This run uses the IHP SG13G2 PDK with a modified .lib file. The gates' delay, capacitance and power values were changed, so the results differ from those of the original IHP SG13G2. The other PDK files (.lef, .gds, wire RC) are unchanged.

--- config.mk ---
export PLATFORM = ihp-sg13g2
export DESIGN_NAME = upct_plru
export DESIGN_NICKNAME = d
export VERILOG_FILES = /design/src/rtl/upct_plru.sv
export SDC_FILE = /design/constraint.sdc
export NUM_CORES = 1
export LEC_CHECK = 0
export BUFFER_PORTS_ARGS = -buffer_cell sg13g2_buf_2
export CAP_MARGIN = 20
export CORE_MARGIN = 20
export CORE_UTILIZATION = 35
export DETAILED_ROUTE_END_ITERATION = 6
export GPL_TIMING_DRIVEN = 1
export LIB_FILES = /design/modified/sg13g2_stdcell_typ_1p20V_25C.lib
export SYNTH_ARGS = -nofsm -noshare
export SYNTH_HDL_FRONTEND = slang
export SYNTH_SLANG_ARGS = --single-unit
--- constraint.sdc ---
create_clock -name CLK -period 4.3 [get_ports CLK]
set_clock_uncertainty 0.2 [all_clocks]
set_input_delay 0.86 -clock CLK [delete_from_list [all_inputs] [get_ports CLK]]
set_output_delay 0.86 -clock CLK [all_outputs]
set_load 0.05 [all_outputs]
--- src/rtl/upct_plru.sv ---
// Upper-PC table: indexed fetch read plus CAM-or-allocate update, with tree-PLRU
// replacement, invalid-first allocation, flush and write-to-read bypass.
module upct_plru #(
    parameter int unsigned UPCT_ENTRIES     = 8,
    parameter int unsigned LOG_UPCT_ENTRIES = $clog2(UPCT_ENTRIES),
    parameter int unsigned UPPER_PC_WIDTH   = 21
) (
    input  logic                        CLK,
    input  logic                        nRST,
    input  logic                        read_valid_in,
    input  logic [LOG_UPCT_ENTRIES-1:0] read_index_in,
    output logic [UPPER_PC_WIDTH-1:0]   read_upper_PC_out,
    input  logic                        update0_valid_in,
    input  logic [UPPER_PC_WIDTH-1:0]   update0_upper_PC_in,
    output logic                        update1_valid_out,
    output logic [LOG_UPCT_ENTRIES-1:0] update1_upct_index_out,
    input  logic                        flush_in
);

    localparam int unsigned N     = UPCT_ENTRIES;
    localparam int unsigned LOG   = LOG_UPCT_ENTRIES;
    localparam int unsigned UPW   = UPPER_PC_WIDTH;
    localparam int unsigned NODES = UPCT_ENTRIES - 1;

    // Heap-ordered tree: node n (root = 1) lives at bit n-1, children are 2n and 2n+1.
    function automatic logic [LOG-1:0] plru_victim(input logic [NODES-1:0] t);
        int unsigned node;
        node = 1;
        for (int unsigned l = 0; l < LOG; l++) begin
            node = 2 * node + 32'(t[node-1]);
        end
        return LOG'(node - N);
    endfunction

    function automatic logic [NODES-1:0] plru_touch(input logic [NODES-1:0] t,
                                                    input logic [LOG-1:0]   idx);
        int unsigned node;
        logic        b;
        node = 1;
        for (int unsigned l = 0; l < LOG; l++) begin
            b         = idx[LOG-1-l];
            t[node-1] = ~b;
            node      = 2 * node + 32'(b);
        end
        return t;
    endfunction

    logic [N-1:0]     valid_q, valid_d;
    logic [UPW-1:0]   upc_q [N];
    logic [UPW-1:0]   upc_d [N];
    logic [NODES-1:0] plru_q, plru_d;
    logic [UPW-1:0]   rd_data_q, rd_data_d;
    logic             upd_valid_q, upd_valid_d;
    logic [LOG-1:0]   upd_idx_q, upd_idx_d;

    logic [N-1:0]     valid_base;
    logic [NODES-1:0] plru_base;
    logic             hit, free_found;
    logic [LOG-1:0]   hit_idx, free_idx, upd_idx;

    // Flush is folded in first, so the CAM, allocation and touches all see the cleared table.
    always_comb begin
        valid_base = flush_in ? '0 : valid_q;
        plru_base  = flush_in ? '0 : plru_q;
        hit        = 1'b0;
        hit_idx    = '0;
        free_found = 1'b0;
        free_idx   = '0;
        for (int i = 0; i < int'(N); i++) begin
            if (valid_base[i] && (upc_q[i] == update0_upper_PC_in)) begin
                hit     = 1'b1;
                hit_idx = LOG'(i);
            end
        end
        for (int i = int'(N) - 1; i >= 0; i--) begin
            if (!valid_base[i]) begin
                free_found = 1'b1;
                free_idx   = LOG'(i);
            end
        end
        upd_idx = hit ? hit_idx : (free_found ? free_idx : plru_victim(plru_base));
    end

    always_comb begin
        valid_d     = valid_base;
        upc_d       = upc_q;
        plru_d      = plru_base;
        rd_data_d   = rd_data_q;
        upd_valid_d = update0_valid_in;
        upd_idx_d   = upd_idx_q;
        if (update0_valid_in) begin
            upd_idx_d = upd_idx;
            if (!hit) begin
                upc_d[upd_idx]   = update0_upper_PC_in;
                valid_d[upd_idx] = 1'b1;
            end
        end
        // Reading the post-write array gives the same-cycle bypass.
        if (read_valid_in) begin
            rd_data_d = upc_d[read_index_in];
            plru_d    = plru_touch(plru_d, read_index_in);
        end
        if (update0_valid_in) begin
            plru_d = plru_touch(plru_d, upd_idx);
        end
    end

    always_ff @(posedge CLK or negedge nRST) begin
        if (!nRST) begin
            valid_q     <= '0;
            plru_q      <= '0;
            rd_data_q   <= '0;
            upd_valid_q <= 1'b0;
            upd_idx_q   <= '0;
            for (int i = 0; i < int'(N); i++) begin
                upc_q[i] <= '0;
            end
        end else begin
            valid_q     <= valid_d;
            plru_q      <= plru_d;
            rd_data_q   <= rd_data_d;
            upd_valid_q <= upd_valid_d;
            upd_idx_q   <= upd_idx_d;
            for (int i = 0; i < int'(N); i++) begin
                upc_q[i] <= upc_d[i];
            end
        end
    end

    assign read_upper_PC_out      = rd_data_q;
    assign update1_valid_out      = upd_valid_q;
    assign update1_upct_index_out = upd_idx_q;

endmodule
--- ihp-sg13g2_excerpts/config.mk ---
# Some lines of ihp-sg13g2/config.mk
# The design's config.mk overrides what is set with ?=.
export DONT_USE_CELLS += \
sg13g2_lgcp_1 \
sg13g2_sighold \
sg13g2_slgcp_1 \
sg13g2_dfrbp_2
export IO_PLACER_V ?= Metal2
export IO_PLACER_H ?= Metal3
export MIN_ROUTING_LAYER    ?= Metal2
export MAX_ROUTING_LAYER    ?= Metal5
--- ihp-sg13g2_excerpts/tech.lef ---
# Some lines of ihp-sg13g2/lef/sg13g2_tech.lef
LAYER Metal1
  TYPE ROUTING ;
  DIRECTION HORIZONTAL ;
  PITCH 0.42 ;
  WIDTH 0.16 ;
END Metal1
LAYER Metal2
  TYPE ROUTING ;
  DIRECTION VERTICAL ;
  PITCH 0.48 ;
  WIDTH 0.20 ;
END Metal2
LAYER Metal3
  TYPE ROUTING ;
  DIRECTION HORIZONTAL ;
  PITCH 0.42 ;
  WIDTH 0.20 ;
END Metal3
LAYER Metal4
  TYPE ROUTING ;
  DIRECTION VERTICAL ;
  PITCH 0.48 ;
  WIDTH 0.20 ;
END Metal4
LAYER Metal5
  TYPE ROUTING ;
  DIRECTION HORIZONTAL ;
  PITCH 0.42 ;
  WIDTH 0.20 ;
END Metal5
# Some lines of ihp-sg13g2/lef/sg13g2_stdcell.lef
SITE CoreSite
  CLASS CORE ;
  SIZE 0.48 BY 3.78 ;
END CoreSite
--- ihp-sg13g2_excerpts/setRC.tcl ---
# Some lines of ihp-sg13g2/setRC.tcl
# Resistance in kohm and capacitance in pF, per um of wire. Final timing uses extracted values instead.
set_layer_rc -layer Metal2 -resistance 2.53519E-03 -capacitance 1.69121E-04
set_layer_rc -layer Metal3 -resistance 1.54329E-03 -capacitance 1.82832E-04
set_layer_rc -layer Metal4 -resistance 6.31424E-04 -capacitance 1.66454E-04
set_layer_rc -layer Metal5 -resistance 6.84051E-04 -capacitance 8.57431E-05
set_wire_rc -signal -resistance 2.07259E-03 -capacitance 1.73072E-04
set_wire_rc -clock -resistance 2.48603E-03 -capacitance 1.44812E-04
--- ihp-sg13g2_excerpts/modified/cells.lib ---
/* modified .lib (not the original values) */
/* An excerpt, not the whole library; the values are the modified ones that the flow read. Cells:
   for some kinds of gate, the type with the most total area after synthesis. Some cells of the
   worst setup path after synthesis are included. Some of that path's arcs have their delay table,
   with only the index points near the path's slews and loads. Where several tables fit an arc's
   edges, the slowest sets its delay; tables that set no delay on this path are left out. Further
   tables are examples, with their first few index points only. Other cells, attributes and tables
   are omitted. */
/* /design/modified/sg13g2_stdcell_typ_1p20V_25C.lib (modified) */
library (sg13g2_stdcell_typ_1p20V_25C) {
  delay_model : table_lookup;
  capacitive_load_unit (1,pf);
  leakage_power_unit : "1pW";
  time_unit : "1ns";
  voltage_unit : "1V";
  input_threshold_pct_fall : 50;
  input_threshold_pct_rise : 50;
  nom_voltage : 1.2;
  output_threshold_pct_fall : 50;
  output_threshold_pct_rise : 50;
  slew_lower_threshold_pct_fall : 20;
  slew_lower_threshold_pct_rise : 20;
  slew_upper_threshold_pct_fall : 80;
  slew_upper_threshold_pct_rise : 80;
  power_lut_template (POWER_7x7ds1) {
    variable_1 : input_transition_time;
    variable_2 : total_output_net_capacitance;
  }
  lu_table_template (TIMING_DELAY_7x7ds1) {
    variable_1 : input_net_transition;
    variable_2 : total_output_net_capacitance;
  }
  power_lut_template (passive_POWER_7x1ds1) {
    variable_1 : input_transition_time;
  }
  cell (sg13g2_a221oi_1) {
    area : 14.5152;
    cell_leakage_power : 183.113;
    pin (Y) {
      direction : "output";
      function : "!((A1*A2)+(B1*B2)+C1)";
    }
    pin (A1) {
      direction : "input";
      capacitance : 0.00216558;
      rise_capacitance : 0.00214711;
      fall_capacitance : 0.00218405;
    }
    pin (A2) {
      direction : "input";
      capacitance : 0.0021918;
      rise_capacitance : 0.00222705;
      fall_capacitance : 0.00215656;
    }
    pin (B1) {
      direction : "input";
      capacitance : 0.00213491;
      rise_capacitance : 0.00212883;
      fall_capacitance : 0.00214098;
    }
    pin (B2) {
      direction : "input";
      capacitance : 0.00220503;
      rise_capacitance : 0.00225223;
      fall_capacitance : 0.00215784;
    }
    pin (C1) {
      direction : "input";
      capacitance : 0.00208481;
      rise_capacitance : 0.00214136;
      fall_capacitance : 0.00202825;
    }
  }
  cell (sg13g2_a22oi_1) {
    area : 10.8486;
    pin (Y) {
      direction : "output";
      function : "!((A1*A2)+(B1*B2))";
      timing () {
        related_pin : "A2";
        timing_sense : negative_unate;
        timing_type : combinational;
        when : "(A1 * B1)";
        cell_rise (TIMING_DELAY_7x7ds1) {
          index_1 ("0.0186, 0.0966, 0.174");
          index_2 ("0.001, 0.0234");
          values ( \
            "0.0982262, 0.307472", \
            "0.1463, 0.361522", \
            "0.176394, 0.406893" \
          );
        }
      }
    }
    pin (A1) {
      direction : "input";
      capacitance : 0.00226564;
      rise_capacitance : 0.00224882;
      fall_capacitance : 0.00228245;
    }
    pin (A2) {
      direction : "input";
      capacitance : 0.00225985;
      rise_capacitance : 0.00229735;
      fall_capacitance : 0.00222236;
    }
    pin (B1) {
      direction : "input";
      capacitance : 0.00221765;
      rise_capacitance : 0.00231779;
      fall_capacitance : 0.00211751;
    }
    pin (B2) {
      direction : "input";
      capacitance : 0.00220123;
      rise_capacitance : 0.00224752;
      fall_capacitance : 0.00215496;
    }
  }
  cell (sg13g2_and2_1) {
    area : 9.072;
    cell_leakage_power : 156.875;
    pin (X) {
      direction : "output";
      function : "(A*B)";
      timing () {
        related_pin : "A";
        timing_sense : positive_unate;
        timing_type : combinational;
        cell_rise (TIMING_DELAY_7x7ds1) {
          index_1 ("0.0186, 0.0966");
          index_2 ("0.001, 0.0234, 0.039");
          values ( \
            "0.10475, 0.21343, 0.28248", \
            "0.15561, 0.265827, 0.334758" \
          );
        }
      }
    }
    pin (A) {
      direction : "input";
      capacitance : 0.00205947;
      rise_capacitance : 0.00206094;
      fall_capacitance : 0.002058;
    }
    pin (B) {
      direction : "input";
      capacitance : 0.00205426;
      rise_capacitance : 0.0020975;
      fall_capacitance : 0.00201102;
    }
  }
  cell (sg13g2_buf_4) {
    area : 14.5152;
    pin (X) {
      direction : "output";
      function : "A";
      timing () {
        related_pin : "A";
        timing_sense : positive_unate;
        timing_type : combinational;
        cell_rise (TIMING_DELAY_7x7ds1) {
          index_1 ("0.0186, 0.0966");
          index_2 ("0.001, 0.0936");
          values ( \
            "0.083618, 0.172837", \
            "0.132823, 0.223438" \
          );
        }
      }
    }
    pin (A) {
      direction : "input";
      capacitance : 0.00299874;
      rise_capacitance : 0.00312595;
      fall_capacitance : 0.00287154;
    }
  }
  cell (sg13g2_buf_8) {
    area : 23.5872;
    cell_leakage_power : 976.693;
    pin (X) {
      direction : "output";
      function : "A";
    }
    pin (A) {
      direction : "input";
      capacitance : 0.00693828;
      rise_capacitance : 0.00705417;
      fall_capacitance : 0.0068224;
    }
  }
  cell (sg13g2_dfrbpq_1) {
    area : 48.9888;
    cell_leakage_power : 648.355;
    pin (Q) {
      direction : "output";
      function : "IQ";
      timing () {
        related_pin : "CLK";
        timing_sense : non_unate;
        timing_type : rising_edge;
        cell_rise (TIMING_DELAY_7x7ds1) {
          index_1 ("0.0186, 0.0966, 0.174");
          index_2 ("0.001, 0.0234, 0.039");
          values ( \
            "0.226652, 0.321256, 0.384064", \
            "0.28113, 0.376568, 0.439544", \
            "0.31835, 0.413612, 0.476573" \
          );
        }
      }
    }
    pin (CLK) {
      direction : "input";
      capacitance : 0.00243732;
      rise_capacitance : 0.00261303;
      fall_capacitance : 0.00223232;
      internal_power () {
        rise_power (passive_POWER_7x1ds1) {
          index_1 ("0.0186, 0.0966, 0.174");
          values ( \
            "0.00961072, 0.00927463, 0.0092976" \
          );
        }
      }
    }
    pin (D) {
      direction : "input";
      capacitance : 0.00124927;
      rise_capacitance : 0.00124039;
      fall_capacitance : 0.00125815;
    }
    pin (RESET_B) {
      direction : "input";
      capacitance : 0.00447626;
      rise_capacitance : 0.004485;
      fall_capacitance : 0.00446897;
    }
    ff (IQ,IQN) {
      clear : "RESET_B'";
      clocked_on : "CLK";
      next_state : "D";
    }
  }
  cell (sg13g2_inv_1) {
    area : 5.4432;
    cell_leakage_power : 91.9847;
    pin (Y) {
      direction : "output";
      function : "!(A)";
      timing () {
        related_pin : "A";
        timing_sense : negative_unate;
        timing_type : combinational;
        cell_rise (TIMING_DELAY_7x7ds1) {
          index_1 ("0.0186, 0.0966");
          index_2 ("0.001, 0.0234");
          values ( \
            "0.0326979, 0.134986", \
            "0.0633351, 0.202533" \
          );
        }
      }
    }
    pin (A) {
      direction : "input";
      capacitance : 0.00237998;
      rise_capacitance : 0.00242294;
      fall_capacitance : 0.00233704;
    }
  }
  cell (sg13g2_mux2_1) {
    area : 18.144;
    cell_leakage_power : 322.704;
    pin (X) {
      direction : "output";
      function : "(!S*A0)+(S*A1)";
      timing () {
        related_pin : "S";
        timing_sense : negative_unate;
        timing_type : combinational;
        when : "(A0 * !A1)";
        cell_fall (TIMING_DELAY_7x7ds1) {
          index_1 ("0.0186, 0.0966");
          index_2 ("0.001, 0.0234, 0.039");
          values ( \
            "0.266125, 0.392993, 0.462357", \
            "0.330225, 0.456954, 0.526552" \
          );
        }
      }
      internal_power () {
        related_pin : "S";
        rise_power (POWER_7x7ds1) {
          index_1 ("0.0186, 0.0966, 0.174");
          index_2 ("0.001, 0.0234, 0.039");
          values ( \
            "0.0110737, 0.011538, 0.0115715", \
            "0.0109622, 0.011403, 0.0114743", \
            "0.0109242, 0.0112786, 0.0113537" \
          );
        }
      }
    }
    pin (A0) {
      direction : "input";
      capacitance : 0.002002;
      rise_capacitance : 0.00203257;
      fall_capacitance : 0.00197142;
    }
    pin (A1) {
      direction : "input";
      capacitance : 0.00207692;
      rise_capacitance : 0.00210737;
      fall_capacitance : 0.00204647;
    }
    pin (S) {
      direction : "input";
      capacitance : 0.00363622;
      rise_capacitance : 0.00366954;
      fall_capacitance : 0.0036029;
    }
  }
  cell (sg13g2_nand2_1) {
    area : 7.2576;
    cell_leakage_power : 95.8698;
    pin (Y) {
      direction : "output";
      function : "!(A*B)";
    }
    pin (A) {
      direction : "input";
      capacitance : 0.00288593;
      rise_capacitance : 0.00292764;
      fall_capacitance : 0.00284422;
    }
    pin (B) {
      direction : "input";
      capacitance : 0.00297812;
      rise_capacitance : 0.00309603;
      fall_capacitance : 0.0028602;
    }
  }
  cell (sg13g2_nand4_1) {
    area : 10.8864;
    pin (Y) {
      direction : "output";
      function : "!(A*B*C*D)";
      timing () {
        related_pin : "D";
        timing_sense : negative_unate;
        timing_type : combinational;
        cell_fall (TIMING_DELAY_7x7ds1) {
          index_1 ("0.0186, 0.0966");
          index_2 ("0.001, 0.0234, 0.039");
          values ( \
            "0.155958, 0.490473, 0.720865", \
            "0.204533, 0.545172, 0.776243" \
          );
        }
      }
    }
    pin (A) {
      direction : "input";
      capacitance : 0.00287103;
      rise_capacitance : 0.00290247;
      fall_capacitance : 0.00283958;
    }
    pin (B) {
      direction : "input";
      capacitance : 0.00301034;
      rise_capacitance : 0.00310698;
      fall_capacitance : 0.00291369;
    }
    pin (C) {
      direction : "input";
      capacitance : 0.00302907;
      rise_capacitance : 0.00313842;
      fall_capacitance : 0.00291972;
    }
    pin (D) {
      direction : "input";
      capacitance : 0.00299934;
      rise_capacitance : 0.00312127;
      fall_capacitance : 0.00287742;
    }
  }
  cell (sg13g2_nor2_1) {
    area : 7.2576;
    cell_leakage_power : 122.727;
    pin (Y) {
      direction : "output";
      function : "!(A+B)";
    }
    pin (A) {
      direction : "input";
      capacitance : 0.00200685;
      rise_capacitance : 0.00198804;
      fall_capacitance : 0.00202566;
    }
    pin (B) {
      direction : "input";
      capacitance : 0.00192658;
      rise_capacitance : 0.00197523;
      fall_capacitance : 0.00187792;
    }
  }
  cell (sg13g2_nor4_2) {
    area : 21.7728;
    pin (Y) {
      direction : "output";
      function : "!(A+B+C+D)";
      timing () {
        related_pin : "A";
        timing_sense : negative_unate;
        timing_type : combinational;
        cell_rise (TIMING_DELAY_7x7ds1) {
          index_1 ("0.0966, 0.174");
          index_2 ("0.001, 0.0468, 0.078");
          values ( \
            "0.20499, 0.61818, 0.895743", \
            "0.229971, 0.647481, 0.925359" \
          );
        }
      }
    }
    pin (A) {
      direction : "input";
      capacitance : 0.00380086;
      rise_capacitance : 0.00375695;
      fall_capacitance : 0.00384476;
    }
    pin (B) {
      direction : "input";
      capacitance : 0.00377333;
      rise_capacitance : 0.00376187;
      fall_capacitance : 0.00378477;
    }
    pin (C) {
      direction : "input";
      capacitance : 0.00374356;
      rise_capacitance : 0.0037621;
      fall_capacitance : 0.00372502;
    }
    pin (D) {
      direction : "input";
      capacitance : 0.00365242;
      rise_capacitance : 0.00377433;
      fall_capacitance : 0.00353051;
    }
  }
  cell (sg13g2_o21ai_1) {
    area : 9.072;
    cell_leakage_power : 96.2464;
    pin (Y) {
      direction : "output";
      function : "!((A1+A2)*B1)";
      timing () {
        related_pin : "A1";
        timing_sense : negative_unate;
        timing_type : combinational;
        cell_rise (TIMING_DELAY_7x7ds1) {
          index_1 ("0.0186, 0.0966, 0.174");
          index_2 ("0.001, 0.0234");
          values ( \
            "0.0688467, 0.230336", \
            "0.0982087, 0.263713", \
            "0.117301, 0.292278" \
          );
        }
      }
    }
    pin (A1) {
      direction : "input";
      capacitance : 0.00229265;
      rise_capacitance : 0.00235564;
      fall_capacitance : 0.00222967;
    }
    pin (A2) {
      direction : "input";
      capacitance : 0.00227161;
      rise_capacitance : 0.00239873;
      fall_capacitance : 0.00214449;
    }
    pin (B1) {
      direction : "input";
      capacitance : 0.00218255;
      rise_capacitance : 0.00224374;
      fall_capacitance : 0.00212136;
    }
  }
  cell (sg13g2_or3_1) {
    area : 12.7008;
    cell_leakage_power : 119.485;
    pin (X) {
      direction : "output";
      function : "(A+B+C)";
      timing () {
        related_pin : "A";
        timing_sense : positive_unate;
        timing_type : combinational;
        cell_rise (TIMING_DELAY_7x7ds1) {
          index_1 ("0.0186, 0.0966");
          index_2 ("0.001, 0.0234, 0.039");
          values ( \
            "0.116202, 0.237955, 0.316633", \
            "0.189796, 0.312259, 0.390865" \
          );
        }
      }
    }
    pin (A) {
      direction : "input";
      capacitance : 0.00262017;
      rise_capacitance : 0.00263086;
      fall_capacitance : 0.0026095;
    }
    pin (B) {
      direction : "input";
      capacitance : 0.00255291;
      rise_capacitance : 0.00259002;
      fall_capacitance : 0.00251579;
    }
    pin (C) {
      direction : "input";
      capacitance : 0.00242711;
      rise_capacitance : 0.00252438;
      fall_capacitance : 0.00232985;
    }
  }
  cell (sg13g2_xnor2_1) {
    area : 14.5152;
    cell_leakage_power : 239.563;
    pin (Y) {
      direction : "output";
      function : "!(A^B)";
      timing () {
        related_pin : "B";
        timing_sense : non_unate;
        timing_type : combinational;
        cell_rise (TIMING_DELAY_7x7ds1) {
          index_1 ("0.0186, 0.0966");
          index_2 ("0.001, 0.0234");
          values ( \
            "0.04714, 0.18021", \
            "0.0754391, 0.216223" \
          );
        }
      }
      internal_power () {
        related_pin : "B";
        rise_power (POWER_7x7ds1) {
          index_1 ("0.0186, 0.0966, 0.174");
          index_2 ("0.001, 0.0234");
          values ( \
            "0.00827285, 0.00823846", \
            "0.00792217, 0.00808612", \
            "0.00792797, 0.00810062" \
          );
        }
      }
    }
    pin (A) {
      direction : "input";
      capacitance : 0.00545314;
      rise_capacitance : 0.00548533;
      fall_capacitance : 0.00542094;
    }
    pin (B) {
      direction : "input";
      capacitance : 0.00493566;
      rise_capacitance : 0.00495632;
      fall_capacitance : 0.004915;
    }
  }
}
Results with the modified .lib:
# Yosys cells after proc, flatten, opt, wreduce, memory -nomap -nowiden
# Cells that the tools add are included.
# op_classes
n_addsub	14
multipliers	0
n_div	0
magnitude_cmp	15
eq_ne	8
shifts	0
n_mux	65
n_bitwise	9
n_reduce_logical	14
# ops
op	count
$mux 168	2
$lt 32x4->1 const B	6
$bwmux 168	1
$eq 21x21->1	8
$ge 32x1->1 const B	4
$bmux 21 s3	1
$demux 21 s3	1
$mux 21	3
$mux 3	16
$bwmux 7	4
$mux 1	24
$mux 8	3
$mux 7	3
$sub 5x1->6 const B	3
$add 4x1->5	3
$demux 1 s3	5
$logic_and 1x1->1	14
$sub 3x1->4 const B	3
$add 2x1->3 const A	3
$ge 4x4->1 const B	2
$not 3->4	2
$or 8x8->8	1
$bmux 1 s3	2
$not 1->1	6
other kinds (5)	5
# word_totals
register_bits	208
latch_bits	0
ram_bits	0
mem_bits_ro	0
in_bits	29
out_inout_bits	25
wordCells	138
n_memories	0

# Longest topological paths before layout
# depth
ltp_word	24
mapped_depth	17
depth_no_buf	10

# Least setup slack after synthesis
# Ideal clock, no wire load.
# synth_timing
kind	input to register
from	in update0_upper_PC_in[0]
to	reg rd_data_q[18] (netlist: read_upper_PC_out[18])
setup_time_ps	224
arrival_time_ps	3441
required_time_ps	3876
path_slack_ps	435
stages	15
n_path_buf	5
cell_sequence	buf_16 -> buf_16 -> xnor2_1 -> nand4_1 -> nor4_2 -> a22oi_1 -> nand3b_1 -> a22oi_1 -> buf_1 -> and2_1 -> buf_2 -> buf_4 -> mux2_1 -> a22oi_1 -> nand4_1
# synth_lines
item	line_no	rtl
from (decl)	14	input logic [UPPER_PC_WIDTH-1:0] update0_upper_PC_in,
to (signal assigned)	121	rd_data_q <= rd_data_d;
to (decl)	52	logic [UPW-1:0] rd_data_q, rd_data_d;

# Final worst setup path
# layout_timing
from	in update0_upper_PC_in[0]
to	reg rd_data_q[5] (netlist: read_upper_PC_out[5])
# layout_via
elab_chain_len	22
word_cells_on_any_way	44
cone_classes	2 x order compare; 8 x eq/ne; 24 x mux; 1 x bitwise; 9 x reduce/logical
# layout_rtl
item	line_no	rtl
$eq 21x21->1	70	if (valid_base[i] && (upc_q[i] == update0_upper_PC_in)) begin
$logic_and 1x1->1	70	
$mux 1 (8 in a row)	70	
$mux 3	81	upd_idx = hit ? hit_idx : (free_found ? free_idx : plru_victim(plru_base));
$not 3->4 (not written as such)	94	upc_d[upd_idx] = update0_upper_PC_in;
$ge 4x4->1 (not written as such) or $lt 4x1->1 (tied branches)	94	
$logic_and 1x1->1 (not written as such)	94	
$mux 21 (not written as such)	94	
$demux 21 s3	94	
$bwmux 168	94	
$mux 168 (*)	93	if (!hit) begin
$mux 168 (*)	91	if (update0_valid_in) begin
$bmux 21 s3 (*)	100	rd_data_d = upc_d[read_index_in];
$mux 21 (not written as such) (*) (2 in a row)	100	
# Mark *: on every way between the ends. The rest lies on a longest branch, timed or not. The select of a mux whose other input is x is not followed.
# A chain may end at the register's enable or synchronous reset.

# The excerpt's cells in the synthesized netlist
# synth_cell_usage
cell_type	count	area_um2
dfrbpq_1	208	10189.7
xnor2_1	164	2380.5
mux2_1	90	1633.0
o21ai_1	171	1551.3
nand2_1	149	1081.4
nand4_1	97	1056.0
a221oi_1	59	856.4
buf_8	26	613.3
inv_1	87	473.6
a22oi_1	32	347.2
buf_4	17	246.8
nor2_1	30	217.7
or3_1	13	165.1
and2_1	18	163.3
nor4_2	7	152.4
other types (19)	307	3079.0
total	1475	24206.5

# Slew, load and delay along the worst setup path after synthesis
# Ideal clock, no wire load.
# synth_launch
kind	input to register
input_arrival_ns	0.8600
# synth_path_arcs
cell_type	pins	edges	input_transition_ns	load_pF	cell_delay_ns
buf_16	A to X	fall to fall	0.0000	0.0298	0.0701
buf_16	A to X	fall to fall	0.0247	0.0381	0.0857
xnor2_1	B to Y	fall to rise	0.0275	0.0062	0.0816
nand4_1	D to Y	rise to fall	0.0857	0.0038	0.2409
nor4_2	A to Y	fall to rise	0.1670	0.0046	0.2602
a22oi_1	B1 to Y	rise to fall	0.1766	0.0066	0.1785
nand3b_1	A_N to Y	fall to fall	0.1433	0.0069	0.2928
a22oi_1	B1 to Y	fall to rise	0.1687	0.0019	0.1804
buf_1	A to X	rise to rise	0.1288	0.0112	0.1438
and2_1	A to X	rise to rise	0.0686	0.0022	0.1430
buf_2	A to X	rise to rise	0.0404	0.0178	0.1090
buf_4	A to X	rise to rise	0.0570	0.0296	0.1357
mux2_1	S to X	rise to fall	0.0562	0.0035	0.3110
a22oi_1	A2 to Y	fall to rise	0.0736	0.0031	0.1522
nand4_1	B to Y	rise to fall	0.1180	0.0013	0.1962
# synth_capture
arrival_time_ns	3.4411
required_time_ns	3.8761
path_slack_ns	0.4350

Results with the modified .lib:
==> key figures <==
Outcome
  – Status: finished clean

STA
  – Fmax: 235 MHz
  – Final worst-path cycle share: 0.989
  – Final-report setup violation count: 0
  – Endpoints failing hold: 0
  – RSZ-0062 raised after global routing: yes
  – Max_slew headroom: 0.644
  – Max-fanout violation count: 0
  – Sum Neg Setup Slack: 0 ps
  – Slew Viols, Final: 0
  – Worst-Margin Slew: 892 ps
  – Period minus WS final: 4250 ps

Yosys
  – Post-Synthesis Cells: 1,475
  – Mapped Nets: 1,504
  – FF+latch count, synth: 208
  – Mean post-synth cell area: 16.4 µm²
  – Most common flop cell mapped by yosys: dfrbpq_1
  – Sequential-to-total area share from yosys stat: 0.421
  – Netlist cell types: 34
  – Cell Area, Synth: 24,200 µm²
  – Syn. warnings: 1

Clock tree
  – CTS tree: done
  – Clock sink total: 208
  – Insertion delay to the later sink of the worst-skew pair: 370 ps
  – Clock transition at path regs: 30 ps
  – Clock Tree Root: buf_8
  – CTS H-tree lvls: 2
  – Cts bufs inserted: 31
  – Max clock buf depth: 3

Floorplanning
  – Top-Level Pins: 54
  – Die Wd: 303 µm
  – Die H: 303 µm
  – Core area: 67,500 µm²
  – DIE AREA: 91,800 µm²
  – # rows: 68
  – Initial Utilization: 0.359
  – TAP cells: 0

Placed design
  – DP Area: 26,200 µm²
  – Cell total after placement: 1,826
  – Post-DP HPWL: 59.4 mm
  – Port buffer count: 53
  – Gpl congestion: 0.577

Global route
  – First-pass GRT wire length: 103 mm
  – Tot GR Track Use: 0.0995
  – Largest net degree at the start of global routing: 9
  – Initial antenna violation count: 0
  – Total grt overflow: 0
  – Vias in the first global route: 12,882

Finish
  – Synth-to-layout area growth: 17.1%
  – Fin cells: 1,897
  – Finished Cell Area: 28,300 µm²
  – Final nets: 1,926
  – Layout cell share with drive strength beyond 1: 0.117
  – Ant diodes: 0
  – Final core utilization: 0.420
  – Fillers: 4,138

Critical path
  – WP data arrival: 4180 ps
  – CP bufs+invs: 7
  – Crit-path slowest cell: mux2_1
  – Worst Path Max Fanout: 8
  – Max stage delay on crit path: 340 ps
  – Startpoint Class: primary input
  – RR Endpoint: read_upper_PC_out[2]
  – Reg2reg setup slack: 310 ps
  – Req. time, crit path: 4220 ps
  – Reg-to-reg startpoint: upc_q[167]
  – Crit path top cell by count: buf_2
  – WS Path Type: in2reg
  – Delay-heaviest family, CP: simple AND/OR/NAND/NOR gates
  – Worst-path cell chain: buf_2, xnor2_1, nand4_1, nor4_2, buf_2, a22oi_1, nand2b_1, buf_1, a221oi_1, buf_2, nand2_2, buf_8, buf_1, buf_2, mux2_1, nand4_1, o21ai_1
  – Nature of the critical path endpoint: flop
  – R2R cell count: 12

Pwr
  – Tot Pwr: 5.15 mW
  – VDD IR max: 0.00342 V
  – P per Cell Area: 182 nW/µm²
  – Pleak: 2230 nW

Hold path
  – Hold path depth: 2
  – Min-Delay Path Class: reg2reg
  – Hold worst-path end: upc_q[56]
  – Hold Crit Start: upc_q[56]

Route
  – Post-DRT Antenna Nets: 0
  – Vias per std cell: 7.13
  – Residual DRC: 0
  – DR WL/cell: 38.2 µm
  – Iter 0 DRT Violations: 1,321
  – Pre-antenna DRT Iters: 5
  – Final wirelength: 72.5 mm
  – DR vias: 13,535

Job
  – Max cap viols: 0
worst min-delay path, stage by stage (launching register included):
cell      delay [ps]
dfrbpq_1         260
inv_1             70
o21ai_1           70
cell usage after synthesis (12+ instances only):
| library cell | number | area (µm²) |
|---|---|---|
| dfrbpq_1 | 208 | 10200 |
| o21ai_1 | 171 | 1550 |
| or3_1 | 13 | 165 |
| nor2_1 | 30 | 218 |
| nor2b_1 | 18 | 163 |
| buf_1 | 69 | 501 |
| a21o_1 | 17 | 216 |
| nor4_1 | 19 | 207 |
| a22oi_1 | 32 | 347 |
| nor3_1 | 14 | 127 |
| a221oi_1 | 59 | 856 |
| buf_4 | 17 | 247 |
| mux2_1 | 90 | 1630 |
| xnor2_1 | 164 | 2380 |
| nand4_1 | 97 | 1060 |
| and2_1 | 18 | 163 |
| buf_2 | 27 | 245 |
| inv_1 | 87 | 474 |
| a21oi_1 | 20 | 181 |
| nand3_1 | 34 | 308 |
| nand2_1 | 149 | 1080 |
| buf_8 | 26 | 613 |
| nand2b_1 | 29 | 263 |
| or2_1 | 12 | 109 |
| nand3b_1 | 15 | 191 |
worst max path at each step:
| stage | slack, ps | cells past startpoint | endpoint | from |
|---|---|---|---|---|
| floorplan | 440 | 15 | read_upper_PC_out[18] | update0_upper_PC_in[0] |
| global placement | -380 | 13 | read_upper_PC_out[15] | update0_upper_PC_in[20] |
| detailed placement | -540 | 12 | read_upper_PC_out[15] | update0_upper_PC_in[10] |
| CTS | 20 | 17 | read_upper_PC_out[15] | update0_upper_PC_in[17] |
| global route | -100 | 15 | read_upper_PC_out[15] | update0_upper_PC_in[2] |
| finish | 50 | 17 | read_upper_PC_out[5] | update0_upper_PC_in[0] |
where the power goes:
group,internal [mW],switching [mW],total (mW)
Clock,0.818,0.530,1.35
Combinational,0.401,0.637,1.04
Sequential,2.59,0.173,2.76
Total,3.81,1.34,5.15
state kept, by name (all words and copies together) (netlist names):
signal	count
plru_q	7
read_upper_PC_out	21
upc_q	168
update1_upct_index_out	3
update1_valid_out	1
valid_q	8
cells in the final DEF (no fill, tap or decap), drive strengths merged, types with 12 or more instances in the layout:
cell / n
a21oi: 20
dfrbpq: 208
a21o: 17
nor4: 26
nand2b: 30
nand3b: 15
nand2: 152
nand3: 34
inv: 88
mux2: 90
or3: 13
nor2b: 19
xnor2: 164
nor2: 30
nor3: 14
o21ai: 171
a221oi: 59
buf: 565
nand4: 97
or2: 12
and2: 18
a22oi: 32
metrics by stage:
step	setup slack [ps]	hold WS, ps
2_1_floorplan	435	205
3_3_place_gp	-376	236
3_5_place_dp	-544	239
4_1_cts	16.2	253
5_1_grt	-101	278
6_report	45.7	253
cells by family (layout without fill, tap and decap cells):
group / Yosys count / count (layout) / share of synthesized area
AND/OR/NAND/NOR: 478 / 478 / 0.186
AO/OA/AOI/OAI: 299 / 299 / 0.130
buffers and inverters: 231 / 653 / 0.0937
flip-flops: 208 / 208 / 0.421
XOR/XNOR: 169 / 169 / 0.101
multiplexers: 90 / 90 / 0.0675
routing by layer:
layer,up-vias,wire length (µm),GRT usage
Metal2,6404,31400,0.225
Metal4,30,6930,0.0108
Metal3,913,33500,0.167
Metal1,6188,-,-
Metal5,-,615,0.00207
timing repair:
item / 4_1_cts / 5_1_grt
gates resized for setup: 0 / 64
pin swaps: 7 / 73
setup buffers: 4 / 34
setup endpoints to repair: 2 / 53
hold buffers: 0 / 0
final cells by class:
| cell class | count | area [µm²] | share of cell area |
|---|---|---|---|
| Timing Repair Buffer | 532 | 4400 | 0.155 |
| Clock buffer | 33 | 1390 | 0.0490 |
| Inverter | 88 | 481 | 0.0170 |
| Sequential cell | 208 | 10200 | 0.359 |
| Multi-Input combinational cell | 1036 | 11900 | 0.419 |
(Power assumes the default switching activity.)
